===== src/rtl/clock_div_pkg.sv =====
// Shared types and constants for the multi-channel clock/tick divider.
// Build option: define CLKDIV_SYNC_EN to add the global phase-align input.
package clock_div_pkg;

    localparam int DIV_W_DEFAULT     = 32;
    localparam int DEFAULT_DIV_500MS = 25000000;

    typedef logic [DIV_W_DEFAULT-1:0] div_t;

    // Select width for a channel index; never narrower than one bit
    function automatic int clog2(input int n);
        int w;
        w = 1;
        while ((1 << w) < n) begin
            w++;
        end
        return w;
    endfunction

endpackage


===== src/rtl/clock_div_ch.sv =====
// One divider channel: half-period counter with registered tick and square-wave outputs.
// Build option: CLKDIV_SYNC_EN adds a sync input that clears counter and clk_out.
module clock_div_ch
    import clock_div_pkg::*;
#(
    parameter int   DIV_W       = DIV_W_DEFAULT,
    parameter div_t DEFAULT_DIV = div_t'(DEFAULT_DIV_500MS)
) (
    input  logic             clk,
    input  logic             rst,
    input  logic             en,
    input  logic             wr,
    input  logic [DIV_W-1:0] wr_div,
`ifdef CLKDIV_SYNC_EN
    input  logic             sync,
`endif
    output logic             tick,
    output logic             clk_out
);

    logic [DIV_W-1:0] div_q;
    logic [DIV_W-1:0] cnt_q;
    logic             tick_q;
    logic             clk_out_q;
    logic             terminal;

    // div_q is never zero, so div_q-1 cannot wrap
    assign terminal = (cnt_q == (div_q - DIV_W'(1)));

    // A write takes priority over counting, so a terminal count on the
    // load cycle is swallowed; sync (when built) overrides both.
    always_ff @(posedge clk or posedge rst) begin
        if (rst) begin
            div_q     <= DIV_W'(DEFAULT_DIV);
            cnt_q     <= '0;
            tick_q    <= 1'b0;
            clk_out_q <= 1'b0;
        end else begin
            tick_q <= 1'b0;
            if (wr) begin
                div_q <= (wr_div == '0) ? DIV_W'(1) : wr_div;
                cnt_q <= '0;
            end else if (en) begin
                if (terminal) begin
                    cnt_q     <= '0;
                    tick_q    <= 1'b1;
                    clk_out_q <= ~clk_out_q;
                end else begin
                    cnt_q <= cnt_q + DIV_W'(1);
                end
            end
`ifdef CLKDIV_SYNC_EN
            if (sync) begin
                cnt_q     <= '0;
                tick_q    <= 1'b0;
                clk_out_q <= 1'b0;
            end
`endif
        end
    end

    assign tick    = tick_q;
    assign clk_out = clk_out_q;

endmodule


===== src/rtl/clock_div_multi.sv =====
// Multi-channel programmable divider: load decode, per-channel instances, write handshake.
// Build option: CLKDIV_SYNC_EN adds the sync port that phase-aligns all channels.
module clock_div_multi
    import clock_div_pkg::*;
#(
    parameter int   NUM_CH      = 4,
    parameter int   DIV_W       = DIV_W_DEFAULT,
    parameter div_t DEFAULT_DIV = div_t'(DEFAULT_DIV_500MS),
    localparam int  CH_W        = clog2(NUM_CH)
) (
    input  logic              clk,
    input  logic              rst,
    input  logic [NUM_CH-1:0] en,
    input  logic              load,
    input  logic [CH_W-1:0]   load_ch,
    input  logic [DIV_W-1:0]  load_div,
`ifdef CLKDIV_SYNC_EN
    input  logic              sync,
`endif
    output logic              load_ack,
    output logic              load_err,
    output logic [NUM_CH-1:0] tick,
    output logic [NUM_CH-1:0] clk_out
);

    logic              ch_valid;
    logic [NUM_CH-1:0] wr_vec;
    logic              load_ack_q;
    logic              load_err_q;

    assign ch_valid = (int'(load_ch) < NUM_CH);

    // Out-of-range writes reach no channel and only raise load_err
    always_ff @(posedge clk or posedge rst) begin
        if (rst) begin
            load_ack_q <= 1'b0;
            load_err_q <= 1'b0;
        end else begin
            load_ack_q <= load && ch_valid;
            load_err_q <= load && !ch_valid;
        end
    end

    assign load_ack = load_ack_q;
    assign load_err = load_err_q;

    for (genvar i = 0; i < NUM_CH; i++) begin : g_ch
        assign wr_vec[i] = load && ch_valid && (load_ch == CH_W'(i));

        clock_div_ch #(
            .DIV_W       (DIV_W),
            .DEFAULT_DIV (DEFAULT_DIV)
        ) u_ch (
            .clk     (clk),
            .rst     (rst),
            .en      (en[i]),
            .wr      (wr_vec[i]),
            .wr_div  (load_div),
`ifdef CLKDIV_SYNC_EN
            .sync    (sync),
`endif
            .tick    (tick[i]),
            .clk_out (clk_out[i])
        );
    end

endmodule


===== config.mk =====
export PLATFORM = asap7
export DESIGN_NAME = clock_div_multi
export DESIGN_NICKNAME = d
export VERILOG_FILES = /design/src/rtl/clock_div_pkg.sv /design/src/rtl/clock_div_ch.sv /design/src/rtl/clock_div_multi.sv
export SDC_FILE = /design/constraint.sdc
export NUM_CORES = 1
export LEC_CHECK = 0
export ABC_AREA = 1
export BUFFER_PORTS_ARGS = -buffer_cell BUFx2_ASAP7_75t_R
export CORE_MARGIN = 1.2
export CORE_UTILIZATION = 64
export CORNER = TC
export CTS_CLUSTER_DIAMETER = 15
export DETAILED_ROUTE_END_ITERATION = 8
export PLACE_DENSITY = 0.84
export SYNTH_ARGS = -nofsm -noshare
export SYNTH_HDL_FRONTEND = slang
export SYNTH_SLANG_ARGS = --single-unit

===== constraint.sdc =====
# times in ps, capacitances in fF
create_clock -name clk -period 1650 [get_ports clk]
set_clock_uncertainty 15 [all_clocks]
set_input_delay 330 -clock clk [delete_from_list [all_inputs] [get_ports clk]]
set_output_delay 330 -clock clk [all_outputs]
set_load 5 [all_outputs]

; ---- Word-level counts from Yosys, hierarchy flattened
; Index checks and enable logic that the tools add are counted.
[op_classes]
bitwise = 8
addsub = 8
reduce_logical = 14
n_mux = 25
eq_ne = 7
[ops]
columns = op, count
row1 = 2-to-1 mux 32 bit, 13
row2 = adder 32 x 1 -> 32 bit (second input constant), 4
row3 = == test 32 bit, 4
row4 = subtractor 32 x 1 -> 32 bit (second input constant), 4
row5 = logical NOT 32 bit, 1
row6 = 2-to-1 mux 1 bit, 12
row7 = AND reduction 3 bit, 4
row8 = NOT 1 bit, 8
row9 = nonzero test 2 bit, 4
row10 = == test 2 bit (second input constant), 2
row11 = logical AND 1 bit, 4
row12 = == test 2 x 1 -> 1 bit (second input constant), 1
row13 = logical NOT 2 bit, 1
[word_totals]
out_inout_bits = 10
ff_bits = 265
word_cells = 79
input_bits = 41

; ---- Depth between registers and ports, before layout
; Gate-level depths: netlist of the first run.
[depth]
depth_word = 5
mapped_depth = 17
ltp_nobuf = 16

; ---- Modules after synthesis
; A second synthesis of the first run with hierarchy kept.
[unflattened]
hier_cells = 2306
hier_area_um2 = 307.405
[modules_own_cells]
columns = module, cells_each, instances, area_per_inst_um2, seq_area_each_um2
row1 = clock_div_ch (g_ch[1].u_ch ...), 565, 3, 76.078, 25.019
row2 = clock_div_ch (g_ch[0].u_ch), 598, 1, 77.784, 25.019
row3 = clock_div_multi, 13, 1, 1.385, 0.379

; ---- Least setup slack after synthesis of the first run
; Ideal clock, no wire load.
[synth_timing]
kind = in2reg
startpoint = in load_div[19]
endpoint = reg g_ch[1].u_ch.div_q[0]
slack_ps = 1112.6
cell_stages = 6
n_path_buf = 0
t_arrival_ps = 503.5
setup_ps = 18.8
t_required_ps = 1616.2
cell_sequence = OR4x1 > OR5x1 > OR4x1 > AND2x2 > NAND2x1 > OA21x2
[synth_between]
elab_chain_cells = 2
[synth_rtl]
columns = item, line
row1 = from (decl), clock_div_multi.sv:16  ; input logic [DIV_W-1:0] load_div,
row2 = logical NOT 32 bit, clock_div_ch.sv:41  ; div_q <= (wr_div == '0) ? DIV_W'(1) : wr_div;
row3 = 2-to-1 mux 32 bit, clock_div_ch.sv:41
row4 = to (signal assigned), clock_div_ch.sv:34  ; div_q <= DIV_W'(DEFAULT_DIV);
row5 = to (signal assigned), clock_div_ch.sv:41
row6 = to (decl), clock_div_ch.sv:21  ; logic [DIV_W-1:0] div_q;
; No other way between the ends.
; A chain may end at the register's enable or synchronous reset.

; ---- Final worst setup path of the first run
[layout_timing]
startpoint = in load
endpoint = reg g_ch[3].u_ch.cnt_q[26]
[layout_between]
elab_chain_cells = 2
elab_cells_between_ends = 3
classes_between = mux: 1 / reduce/logical: 2
[layout_rtl]
columns = item, line
row1 = from (decl), clock_div_multi.sv:14  ; input logic load,
row2 = logical AND 1 bit (*), clock_div_multi.sv:48  ; assign wr_vec[i] = load && ch_valid && (load_ch == CH_W'(i));
row3 = 2-to-1 mux 32 bit / nonzero test 2 bit (equally long branches), --
row4 = to (signal assigned), clock_div_ch.sv:49  ; cnt_q <= cnt_q + DIV_W'(1);
row5 = to (decl), clock_div_ch.sv:22  ; logic [DIV_W-1:0] cnt_q;
; Every way passes the cells marked *; elsewhere a longest branch is shown, timed or not.

==> metrics.cfg, run 1 <==
[sta]
hold_viol = 0
fin_ws_ps = 1055
fin_crit_ps = 595
slew-limit-headroom = 0.110
tightest_slew_ps = 285
drv_slew = 0
setup_violations = 0
rsz0062_at_grt = no
hold_ws_ps = 59.2
fmax_ghz = 1.68
fin_crit_sh = 0.361
finalSetupTns_ps = 0

[hold_path]
worstHoldPathType = flip-flop to flip-flop

[clock_network]
h-tree-depth = 2
cts_hold_buf = 0
cts.repair.resized = 0
cts_tree = built
clk-insertion-delay-late_ps = 100
postCtsSetupBuffers = 0
ctsLongestPathBuffers = 3
clock-root-buffer = BUFx4
cts_buffers = 34
clock_sinks = 265
clk_pin_slew_worst_paths_ps = 14

[worst_setup_path]
critPathCaptureType = flip-flop
slowest_stage = NAND2x2
path_max_fanout = 49
crit_arrival_ps = 666
worstSetupStartpointType = input port
cp_data_required_time_ps = 1721
critical_path.max_stage_delay_ps = 75
crit_chain = BUFx2 > AND3x1 > BUFx3 > INVx1 > AND2x2 > NAND2x2 > OAI21x1
crit_type = input port to flip-flop

[placement]
placed_area_um2 = 303
dp_hpwl_um = 4000
dp.cells = 2544
post-place-ws_ps = 979
gp_congestion = 0.582
io_buffers = 49

[layout]
design_area_um2 = 312
synthToLayoutAreaGrowth_pct = 7.48
fin_util = 0.699
fin_cells = 2602
final_nets = 2465
antennaDiodeCount = 0
drive_gt1_frac = 0.189
fill_cells = 2241

[pwr]
cellLeakagePower_nw = 214
p_per_area_nw_per_um2 = 1760
p_total_mw = 0.548
ir_drop_v = 0.00132

[global_routing]
grt_pass1_wl_um = 8570
grtUsagem2 = 0.281
grt_max_degree = 134
top_usage_layer = M2
grt_pass1_vias = 17200
gr-total-overflow = 0
grt_use_total = 0.115
use_m3 = 0.239
use_m4 = 0.0165

[yosys]
yosysWarningCount = 1
avgSynthCellArea_um2 = 0.135
synth.top_cells.by_count = NAND2x1 (325), NOR2x1 (292), DFFASRHQNx1 (265)
netlist_area_um2 = 290
synth-seq-area-share = 0.346
synth_cell_types = 35
synth_area_leaders = DFFASRHQNx1 (35%), XOR2x2 (11%), NAND2x1 (9.8%)
synth_area_leader_cell = DFFASRHQNx1
syn_inst = 2153
ys.flop_type = DFFASRHQNx1
synth_most_common_cell = NAND2x1
synth_top_area_frac = 0.346
synth-seq-cells = 265
ys_async_sr_fraction = 1.00

[die]
fp-row-count = 78
initial_core_util = 0.650
die_width_um = 23.7
io_pins = 51
die_h_um = 23.7
core_area_um2 = 447
die_area_um2 = 562

[route]
viasPerCell = 7.17
ant_nets = 0
drc_errors = 0
postRouteWirelength_um = 5330
drt_iter0_drc = 466
routedWlPerCell_um = 2.05
first_pass_iters = 6
vias = 18700

[run]
cap_violations = 0

[outcome]
status = completed

cells by family after synthesis:
| logic type | synth area share |
|---|---|
| simple gates | 0.309 |
| compound gates | 0.144 |
| buf+inv | 0.0608 |
| flops | 0.346 |
| xor+xnor | 0.139 |
| other cells | 0.000301 |
state kept, by name, summed over array words and instances, names as in the netlist:
register,cells
g_ch.u_ch.tick,4
g_ch.u_ch.cnt_q,128
g_ch.u_ch.div_q,128
load_ack,1
g_ch.u_ch.clk_out,4
report_power, final:
part           internal (mW)  total [mW]  switching [mW]  leakage (nW)
registers              0.161       0.198          0.0370          41.9
clock network         0.0970       0.167          0.0701          11.6
logic                 0.0863       0.183          0.0966           161
per-layer routing:
metal	up-vias	routed length, um
M1	7108	-
M2	10300	1960
M3	1087	2740
M4	142	469
M5	0	167
M6	0	0
M7	-	0
cell type report:
class	count	area (um^2)	area share
clock buffer	53	8.38	0.0269
clock inverter	5	0.365	0.00117
inverter	224	9.90	0.0317
multi-input combinational	1573	172	0.552
sequential	265	100	0.322
tap	156	4.55	0.0146
tie	266	11.6	0.0373
timing repair buffer	60	4.65	0.0149
worst max-delay path, delay by kind of cell:
| family | cells | cell delay [ps] |
|---|---|---|
| AOI/OAI and AO/OA | 1 | 27 |
| buffers and inverters | 3 | 114 |
| and+or+nand+nor | 3 | 138 |
path summary, 6_finish.rpt:
path	slack, ps	depth (start not counted)	end	from
min in group asynchronous	250	2	g_ch[1].u_ch.div_q[28]$_DFFE_PP0P_	rst
min reg2reg	59	2	g_ch[2].u_ch.cnt_q[13]$_DFFE_PP0P_	g_ch[2].u_ch.cnt_q[13]$_DFFE_PP0P_
max in group asynchronous	1119	3	g_ch[0].u_ch.div_q[13]$_DFFE_PP1P_	rst
min	59	2	g_ch[2].u_ch.cnt_q[13]$_DFFE_PP0P_	g_ch[2].u_ch.cnt_q[13]$_DFFE_PP0P_
max reg2reg	1104	15	g_ch[1].u_ch.cnt_q[5]$_DFFE_PP0P_	g_ch[1].u_ch.div_q[1]$_DFFE_PP0P_
max	1055	7	g_ch[3].u_ch.cnt_q[26]$_DFFE_PP0P_	load
layout by cell type (no fill, tap or decap):
cell         instances
NAND3x1             50
BUFx4                5
NOR2x2              11
INVx4                1
INVx2                4
BUFx10               4
AOI211x1             2
NAND2x2             23
XOR2x1               3
XNOR2x2             50
BUFx3               10
OA21x2              16
XOR2x2             199
NOR2x1             292
OR2x2                6
AND2x2              29
TIELOx1              1
BUFx8               39
OAI21x1            187
OR5x1                4
OR4x1               19
NAND2x1            325
AND5x1               3
NOR3x1              29
BUFx2               55
INVx3                5
TIEHIx1            265
AND4x1               7
INVx1              219
AOI21x1             33
NAND3x2              2
NOR3x2               3
AND3x1              48
AO21x1             162
AOI22x1              1
OR3x1               69
DFFASRHQNx1        265
Power figures use the tool's default switching activity.
==> run 2: changes to the inputs <==
--- a/config.mk
+++ b/config.mk
@@ -8,11 +8,11 @@
 export ABC_AREA = 1
 export BUFFER_PORTS_ARGS = -buffer_cell BUFx2_ASAP7_75t_R
 export CORE_MARGIN = 1.2
-export CORE_UTILIZATION = 64
+export CORE_UTILIZATION = 58
 export CORNER = TC
 export CTS_CLUSTER_DIAMETER = 15
 export DETAILED_ROUTE_END_ITERATION = 8
-export PLACE_DENSITY = 0.84
+export PLACE_DENSITY = 0.8
 export SYNTH_ARGS = -nofsm -noshare
 export SYNTH_HDL_FRONTEND = slang
 export SYNTH_SLANG_ARGS = --single-unit
==> constraint.sdc (replaced) <==
# times in ps, capacitances in fF
create_clock -name clk -period 500 [get_ports clk]
set_clock_uncertainty 15 [all_clocks]
set_input_delay 100 -clock clk [delete_from_list [all_inputs] [get_ports clk]]
set_output_delay 100 -clock clk [all_outputs]
set_load 5 [all_outputs]
==> run 2 against run 1 <==
Worst setup slack got worse by 1000 ps. Design area increased by 1.2%. Critical path depth grew 8. Via count grew 1.5%. Sequential share of layout area is 0.39 points lower. Largest power group is now combinational cells. Highest routed layer is now M7.
==> metrics.cfg, run 2 (synthesis results as in run 1) <==
[die]
die_h_um = 24.8  ; +4.5%
die_area_um2 = 614  ; +9.3%
initial_core_util = 0.588  ; -0.0616
fp-row-count = 82  ; +5.1%
core_area_um2 = 494  ; +10%
die_width_um = 24.8  ; +4.5%
io_pins = 51  ; unchanged

[pwr]
seq_power_share = 0.359  ; -0.002
p_total_mw = 1.76  ; +220%
power_frac_comb = 0.373  ; +0.039
ir_drop_v = 0.00309  ; +130%
p_per_area_nw_per_um2 = 5560  ; +220%
swShare = 0.387  ; +0.0149
clkPwrFrac = 0.269  ; -0.036
p_switching_mw = 0.679  ; +230%
p_int_mw = 1.08  ; +210%
cellLeakagePower_nw = 221  ; +2.9%

[worst_setup_path]
crit_chain = NAND2x2 > INVx1 > NAND3x1 > NOR3x2 > NAND3x2 > INVx2 > NAND2x2 > XOR2x2 > AOI21x1 > NAND2x1 > NOR2x1 > NAND2x1 > NAND2x1 > BUFx6f > OAI21x1
path_max_fanout = 31  ; -37%
critPathCaptureType = flip-flop
slowest_stage = DFFASRHQNx1
critical_path.max_stage_delay_ps = 81  ; +6 ps
critPathLaunch = g_ch[0].u_ch.div_q[8]$_DFFE_PP0P_
worstSetupStartpointType = flip-flop
ff2ff_path_depth = 15  ; unchanged
r2r_end = g_ch[0].u_ch.cnt_q[26]$_DFFE_PP0P_
r2r-start = g_ch[0].u_ch.div_q[8]$_DFFE_PP0P_
rrSetupSlack_ps = 8  ; -1096 ps
crit_type = flip-flop to flip-flop
cp_data_required_time_ps = 547  ; -1174 ps
crit_arrival_ps = 539  ; -127 ps
cpMostUsedCell = NAND2x1

[outcome]
status = completed

[global_routing]
grt_use_total = 0.104  ; -0.0117
grt_max_degree = 106  ; -21%
grt_pass1_vias = 17200  ; -0.0058%
gr-total-overflow = 0  ; unchanged
grt_pass1_wl_um = 8490  ; -0.92%

[sta]
finalSetupTns_ps = 0  ; unchanged
fin_crit_sh = 0.985
fmax_ghz = 2.03
fin_ws_ps = 7.59  ; -1047 ps
drv_slew = 0  ; unchanged
slew-limit-headroom = 0.452  ; +0.342
hold_viol = 0  ; unchanged
fin_crit_ps = 492
setup_violations = 0  ; unchanged
tightest_slew_ps = 175  ; -109 ps

[layout]
final_nets = 2501  ; +1.5%
antennaDiodeCount = 0  ; unchanged
final_common_cell = NAND2x1
final_cell_mix = NAND2x1 (325), NOR2x1 (291), DFFASRHQNx1 (265), TIEHIx1 (265), INVx1 (219)
top_regs = g_ch.u_ch.cnt_q x128, g_ch.u_ch.div_q x128
drive_gt1_frac = 0.197  ; +0.00829
design_area_um2 = 316  ; +1.2%
synthToLayoutAreaGrowth_pct = 8.81

[clock_network]
clk_pin_slew_worst_paths_ps = 17  ; +3 ps
ctsLongestPathBuffers = 3  ; unchanged
cts_tree = built
clock_sinks = 265  ; unchanged
clock-root-buffer = BUFx8
cts_buffers = 17  ; -50%
clk-insertion-delay-late_ps = 89  ; -11 ps
h-tree-depth = 1  ; -1
cts_hold_buf = 0  ; unchanged

[route]
postRouteWirelength_um = 5290  ; -0.83%
m4_length_um = 380  ; -19%
wl_m3_um = 2660  ; -2.9%
ant_nets = 0  ; unchanged
m2_length_um = 2060  ; +5.4%
drt_iter0_drc = 498  ; +6.9%
first_pass_iters = 4  ; -2
viasPerCell = 7.19  ; +0.28%
drc_errors = 0  ; unchanged
vias = 18900  ; +1.5%
routedWlPerCell_um = 2.01  ; -2.0%

[placement]
dp_hpwl_um = 4080  ; +1.8%
gp_congestion = 0.568  ; -2.4%
io_buffers = 49  ; unchanged
post-place-ws_ps = 16.7  ; -962 ps
placed_area_um2 = 309  ; +1.7%

[hold_path]
worstHoldPathType = input port to asynchronous set/reset pin

[run]
cap_violations = 0  ; unchanged

## run 2: cell count changes in the layout (fill, tap and decap cells not counted), sizes merged
cell     before  now
BUF         113  132
INV         229  233
CKINVDC       0    1
## run 2: repair_timing
item / 4_1_cts / 5_1_grt
setup buffers: 0 / 6
resized for setup: 0 / 1
endpoints found under the setup margin: 0 / 16
## run 2: worst max-delay path by stage
stage | to | slack [ps] | depth (start not counted)
floorplan | g_ch[0].u_ch.div_q[11]$_DFFE_PP1P_ | 20 | 1
global placement | g_ch[2].u_ch.cnt_q[1]$_DFFE_PP0P_ | 23 | 15
detailed placement | g_ch[2].u_ch.cnt_q[16]$_DFFE_PP0P_ | 17 | 15
CTS | g_ch[2].u_ch.cnt_q[16]$_DFFE_PP0P_ | 17 | 15
finish | g_ch[0].u_ch.cnt_q[26]$_DFFE_PP0P_ | 8 | 15
global route | g_ch[2].u_ch.cnt_q[16]$_DFFE_PP0P_ | -2 | 17
## run 2: power by group through the flow
stage | logic [mW] | registers, mW | clock network, mW
finish | 0.654 | 0.630 | 0.471
global placement | 0.638 | 0.638 | 0
floorplan | 0.586 | 0.625 | 0
CTS | 0.651 | 0.631 | 0.475
detailed placement | 0.649 | 0.639 | 0
global route | 0.685 | 0.636 | 0.493
## run 2: area by class of cell
| cell class | count | area (um^2) |
|---|---|---|
| Fill cell | 2517 | 178 |
| Multi-Input combinational cell | 1573 | 172 |
| Sequential cell | 265 | 100 |
| Tie cell | 266 | 11.6 |
| Timing Repair Buffer | 113 | 10.4 |
| Inverter | 224 | 9.96 |
| Clock buffer | 19 | 5.39 |
| Tap cell | 164 | 4.78 |
| Clock inverter | 10 | 1.09 |
## run 2: through the flow
step / std cells / util / hold slack [ps]
2_1_floorplan: 2417 / - / 55.3
3_3_place_gp: 2598 / 0.625 / 58.1
3_5_place_dp: 2598 / 0.625 / 58.3
4_1_cts: 2627 / 0.638 / 5.72
5_1_grt: 2634 / 0.640 / 3.74
6_report: 2634 / 0.640 / 8.38
## run 2: critical path: cells and delay by family (launching register included)
family                 cells  cell delay (ps)
AO/OA/AOI/OAI              2               34
XOR/XNOR                   1               28
buffers and inverters      3               64
flip-flops                 1               81
AND/OR/NAND/NOR            9              220
## run 2: layer usage
metal	part of all wire	up-vias	global-route usage
M7	0.0079	-	0.00547
M6	0.00095	22	0
M5	0.026	23	0.0214
M4	0.072	113	0.00942
M3	0.50	926	0.212
M2	0.39	10700	0.258
M1	-	7170	-
==> run 3: changes to the inputs <==
--- a/config.mk
+++ b/config.mk
@@ -7,6 +7,7 @@
 export LEC_CHECK = 0
 export ABC_AREA = 1
 export BUFFER_PORTS_ARGS = -buffer_cell BUFx2_ASAP7_75t_R
+export CORE_ASPECT_RATIO = 1.4
 export CORE_MARGIN = 1.2
 export CORE_UTILIZATION = 58
 export CORNER = TC
==> constraint.sdc (replaced) <==
# times in ps, capacitances in fF
create_clock -name clk -period 500 [get_ports clk]
set_clock_uncertainty 15 [all_clocks]
set_input_delay 25 -clock clk [delete_from_list [all_inputs] [get_ports clk]]
set_output_delay 25 -clock clk [all_outputs]
set_load 5 [all_outputs]
==> run 3 against run 2 <==
Cell count is 6.5% higher. First-iteration DRC count fell by 19%. Power increased by 2.9%. Sequential power barely moved. Highest routed layer unchanged. Fmax rose by 2.3%. Critical path depth did not move.
==> metrics.cfg, run 3 (synthesis results as in run 1) <==
[outcome]
status = completed

[layout]
final_nets = 2642  ; +5.6%
drive_gt1_frac = 0.241  ; +0.0434
top_regs = g_ch.u_ch.cnt_q x128, g_ch.u_ch.div_q x128
fin_util = 0.664  ; +0.0236
antennaDiodeCount = 0  ; unchanged
final_cell_mix = NAND2x1 (325), NOR2x1 (291), DFFASRHQNx1 (265), TIEHIx1 (265), INVx1 (219)
fill_cells = 2472  ; -1.8%
fin_cells = 2805  ; +6.5%
final_common_cell = NAND2x1
synthToLayoutAreaGrowth_pct = 12.8

[hold_path]
worstHoldPathType = input port to asynchronous set/reset pin

[route]
postRouteWirelength_um = 5950  ; +13%
ant_nets = 0  ; unchanged
routedWlPerCell_um = 2.12  ; +5.7%
first_pass_iters = 4  ; unchanged
viasPerCell = 6.94  ; -3.6%
drt_iter0_drc = 404  ; -19%
vias = 19500  ; +2.7%
drc_errors = 0  ; unchanged

[die]
fp-row-count = 97  ; +18%
die_area_um2 = 615  ; +0.25%
die_h_um = 28.9  ; +17%
core_area_um2 = 494  ; about the same
io_pins = 51  ; unchanged
initial_core_util = 0.588  ; about the same
die_width_um = 21.3  ; -14%

[worst_setup_path]
ff2ff_path_depth = 15  ; unchanged
path_max_fanout = 31  ; unchanged
crit_arrival_ps = 534  ; -5 ps
worstSetupStartpointType = flip-flop
crit_type = flip-flop to flip-flop
cp_data_required_time_ps = 552  ; +5 ps
critPathCaptureType = flip-flop

[placement]
dp.cells = 2620  ; +0.85%
dp_hpwl_um = 4120  ; +1.1%
io_buffers = 49  ; unchanged
gp_congestion = 0.586  ; +3.2%

[sta]
finalSetupTns_ps = 0  ; unchanged
hold_viol = 0  ; unchanged
drv_slew = 0  ; unchanged
setup_violations = 0  ; unchanged
slew-limit-headroom = 0.214  ; -0.237
rsz0062_at_grt = no
fin_crit_sh = 0.963  ; -0.0217
tightest_slew_ps = 251  ; +76.0 ps
fin_crit_ps = 482  ; -10.8 ps
fmax_ghz = 2.08  ; +2.3%

[clock_network]
ctsLongestPathBuffers = 3  ; unchanged
clk_pin_slew_worst_paths_ps = 19  ; +3 ps
cts_buffers = 16  ; -1
clk-insertion-delay-late_ps = 88  ; about the same
cts_tree = built
h-tree-depth = 1  ; unchanged
clock-root-buffer = BUFx8
clock_sinks = 265  ; unchanged

[pwr]
ir_drop_v = 0.00330  ; +6.6%
seq_power_share = 0.349  ; -0.010
swShare = 0.395  ; +0.00817
p_switching_mw = 0.713  ; +5.1%
power_frac_comb = 0.379  ; +0.006
p_total_mw = 1.81  ; +2.9%
p_int_mw = 1.09  ; +1.5%
p_per_area_nw_per_um2 = 5510  ; -0.73%
cellLeakagePower_nw = 230  ; +4.2%
clkPwrFrac = 0.271  ; +0.002

[global_routing]
grt_pass1_vias = 18100  ; +5.2%
grt_max_degree = 95  ; -10%
grt_pass1_wl_um = 9270  ; +9.2%
grt_use_total = 0.116  ; +0.0124
gr-total-overflow = 0  ; unchanged

[run]
cap_violations = 0  ; unchanged

==> run 3: worst paths after layout <==
| path | startpoint | endpoint | slack, ps |
|---|---|---|---|
| setup / recovery | g_ch[0].u_ch.div_q[8]$_DFFE_PP0P_ | g_ch[0].u_ch.cnt_q[2]$_DFFE_PP0P_ | 18 |
| hold / removal | rst | g_ch[1].u_ch.div_q[19]$_DFFE_PP1P_ | 2 |
| setup reg to reg | g_ch[0].u_ch.div_q[8]$_DFFE_PP0P_ | g_ch[0].u_ch.cnt_q[2]$_DFFE_PP0P_ | 18 |
| hold reg to reg | g_ch[2].u_ch.cnt_q[13]$_DFFE_PP0P_ | g_ch[2].u_ch.cnt_q[13]$_DFFE_PP0P_ | 58 |
| max in group asynchronous | rst | g_ch[0].u_ch.div_q[14]$_DFFE_PP1P_ | 296 |
| min in group clk | load_div[29] | g_ch[2].u_ch.div_q[29]$_DFFE_PP0P_ | 4 |
==> run 3: repair_timing <==
item / in CTS / in global routing
endpoints found under the hold margin: 276 / 1
setup buffers: 0 / 11
setup endpoints to repair: 0 / 41
hold buffers: 145 / 1
resized for setup: 0 / 1
==> run 3: per-layer routing <==
layer	global-route usage	wire length, um	vias up	share of wire
M7	0.00526	32	-	0.0054
M6	0.000501	2	6	0.00034
M5	0.0364	268	6	0.045
M4	0.0108	430	128	0.072
M3	0.267	3300	991	0.55
M2	0.244	1920	10900	0.32
M1	-	-	7451	-
==> run 3: stage by stage <==
| step | area, um^2 | hold slack [ps] | worst slack (ps) |
|---|---|---|---|
| 4_1_cts | 326 | 0.205 | 16.1 |
| 2_1_floorplan | 302 | -0.376 | 44.4 |
| 5_1_grt | 328 | 0.906 | 0.454 |
| 6_report | 328 | 1.91 | 18.4 |
| 3_3_place_gp | 308 | 25.7 | 23.2 |
| 3_5_place_dp | 308 | 25.9 | 17.3 |
==> run 3: power by group through the flow <==
stage          clock, mW  sequential (mW)  combinational (mW)
2_1_floorplan          0            0.625               0.586
5_1_grt            0.511            0.636               0.714
3_5_place_dp           0            0.640               0.645
6_report           0.490            0.631               0.685
4_1_cts            0.492            0.631               0.677
3_3_place_gp           0            0.639               0.633
==> run 3: worst max-delay path, cell delays in order, from the launching register on <==
cell,delay [ps]
DFFASRHQNx1,82
NAND2x2,29
INVx1,20
NAND3x1,34
NOR3x2,40
NAND3x2,29
INVx2,14
NAND2x2,18
XOR2x2,28
AOI21x1,10
NAND2x1,17
NOR2x1,20
NAND2x1,21
NAND2x1,14
BUFx6f,33
OAI21x1,21
==> run 3: final cells by class <==
cell class,instances,area (um^2),share of cell area
Clock buffer,18,5.22,0.0159
Clock inverter,10,2.26,0.00690
Inverter,224,9.96,0.0304
Multi-Input combinational cell,1573,172,0.526
Sequential cell,265,100,0.307
Tap cell,194,5.66,0.0173
Tie cell,266,11.6,0.0355
Timing Repair Buffer,255,20.0,0.0612
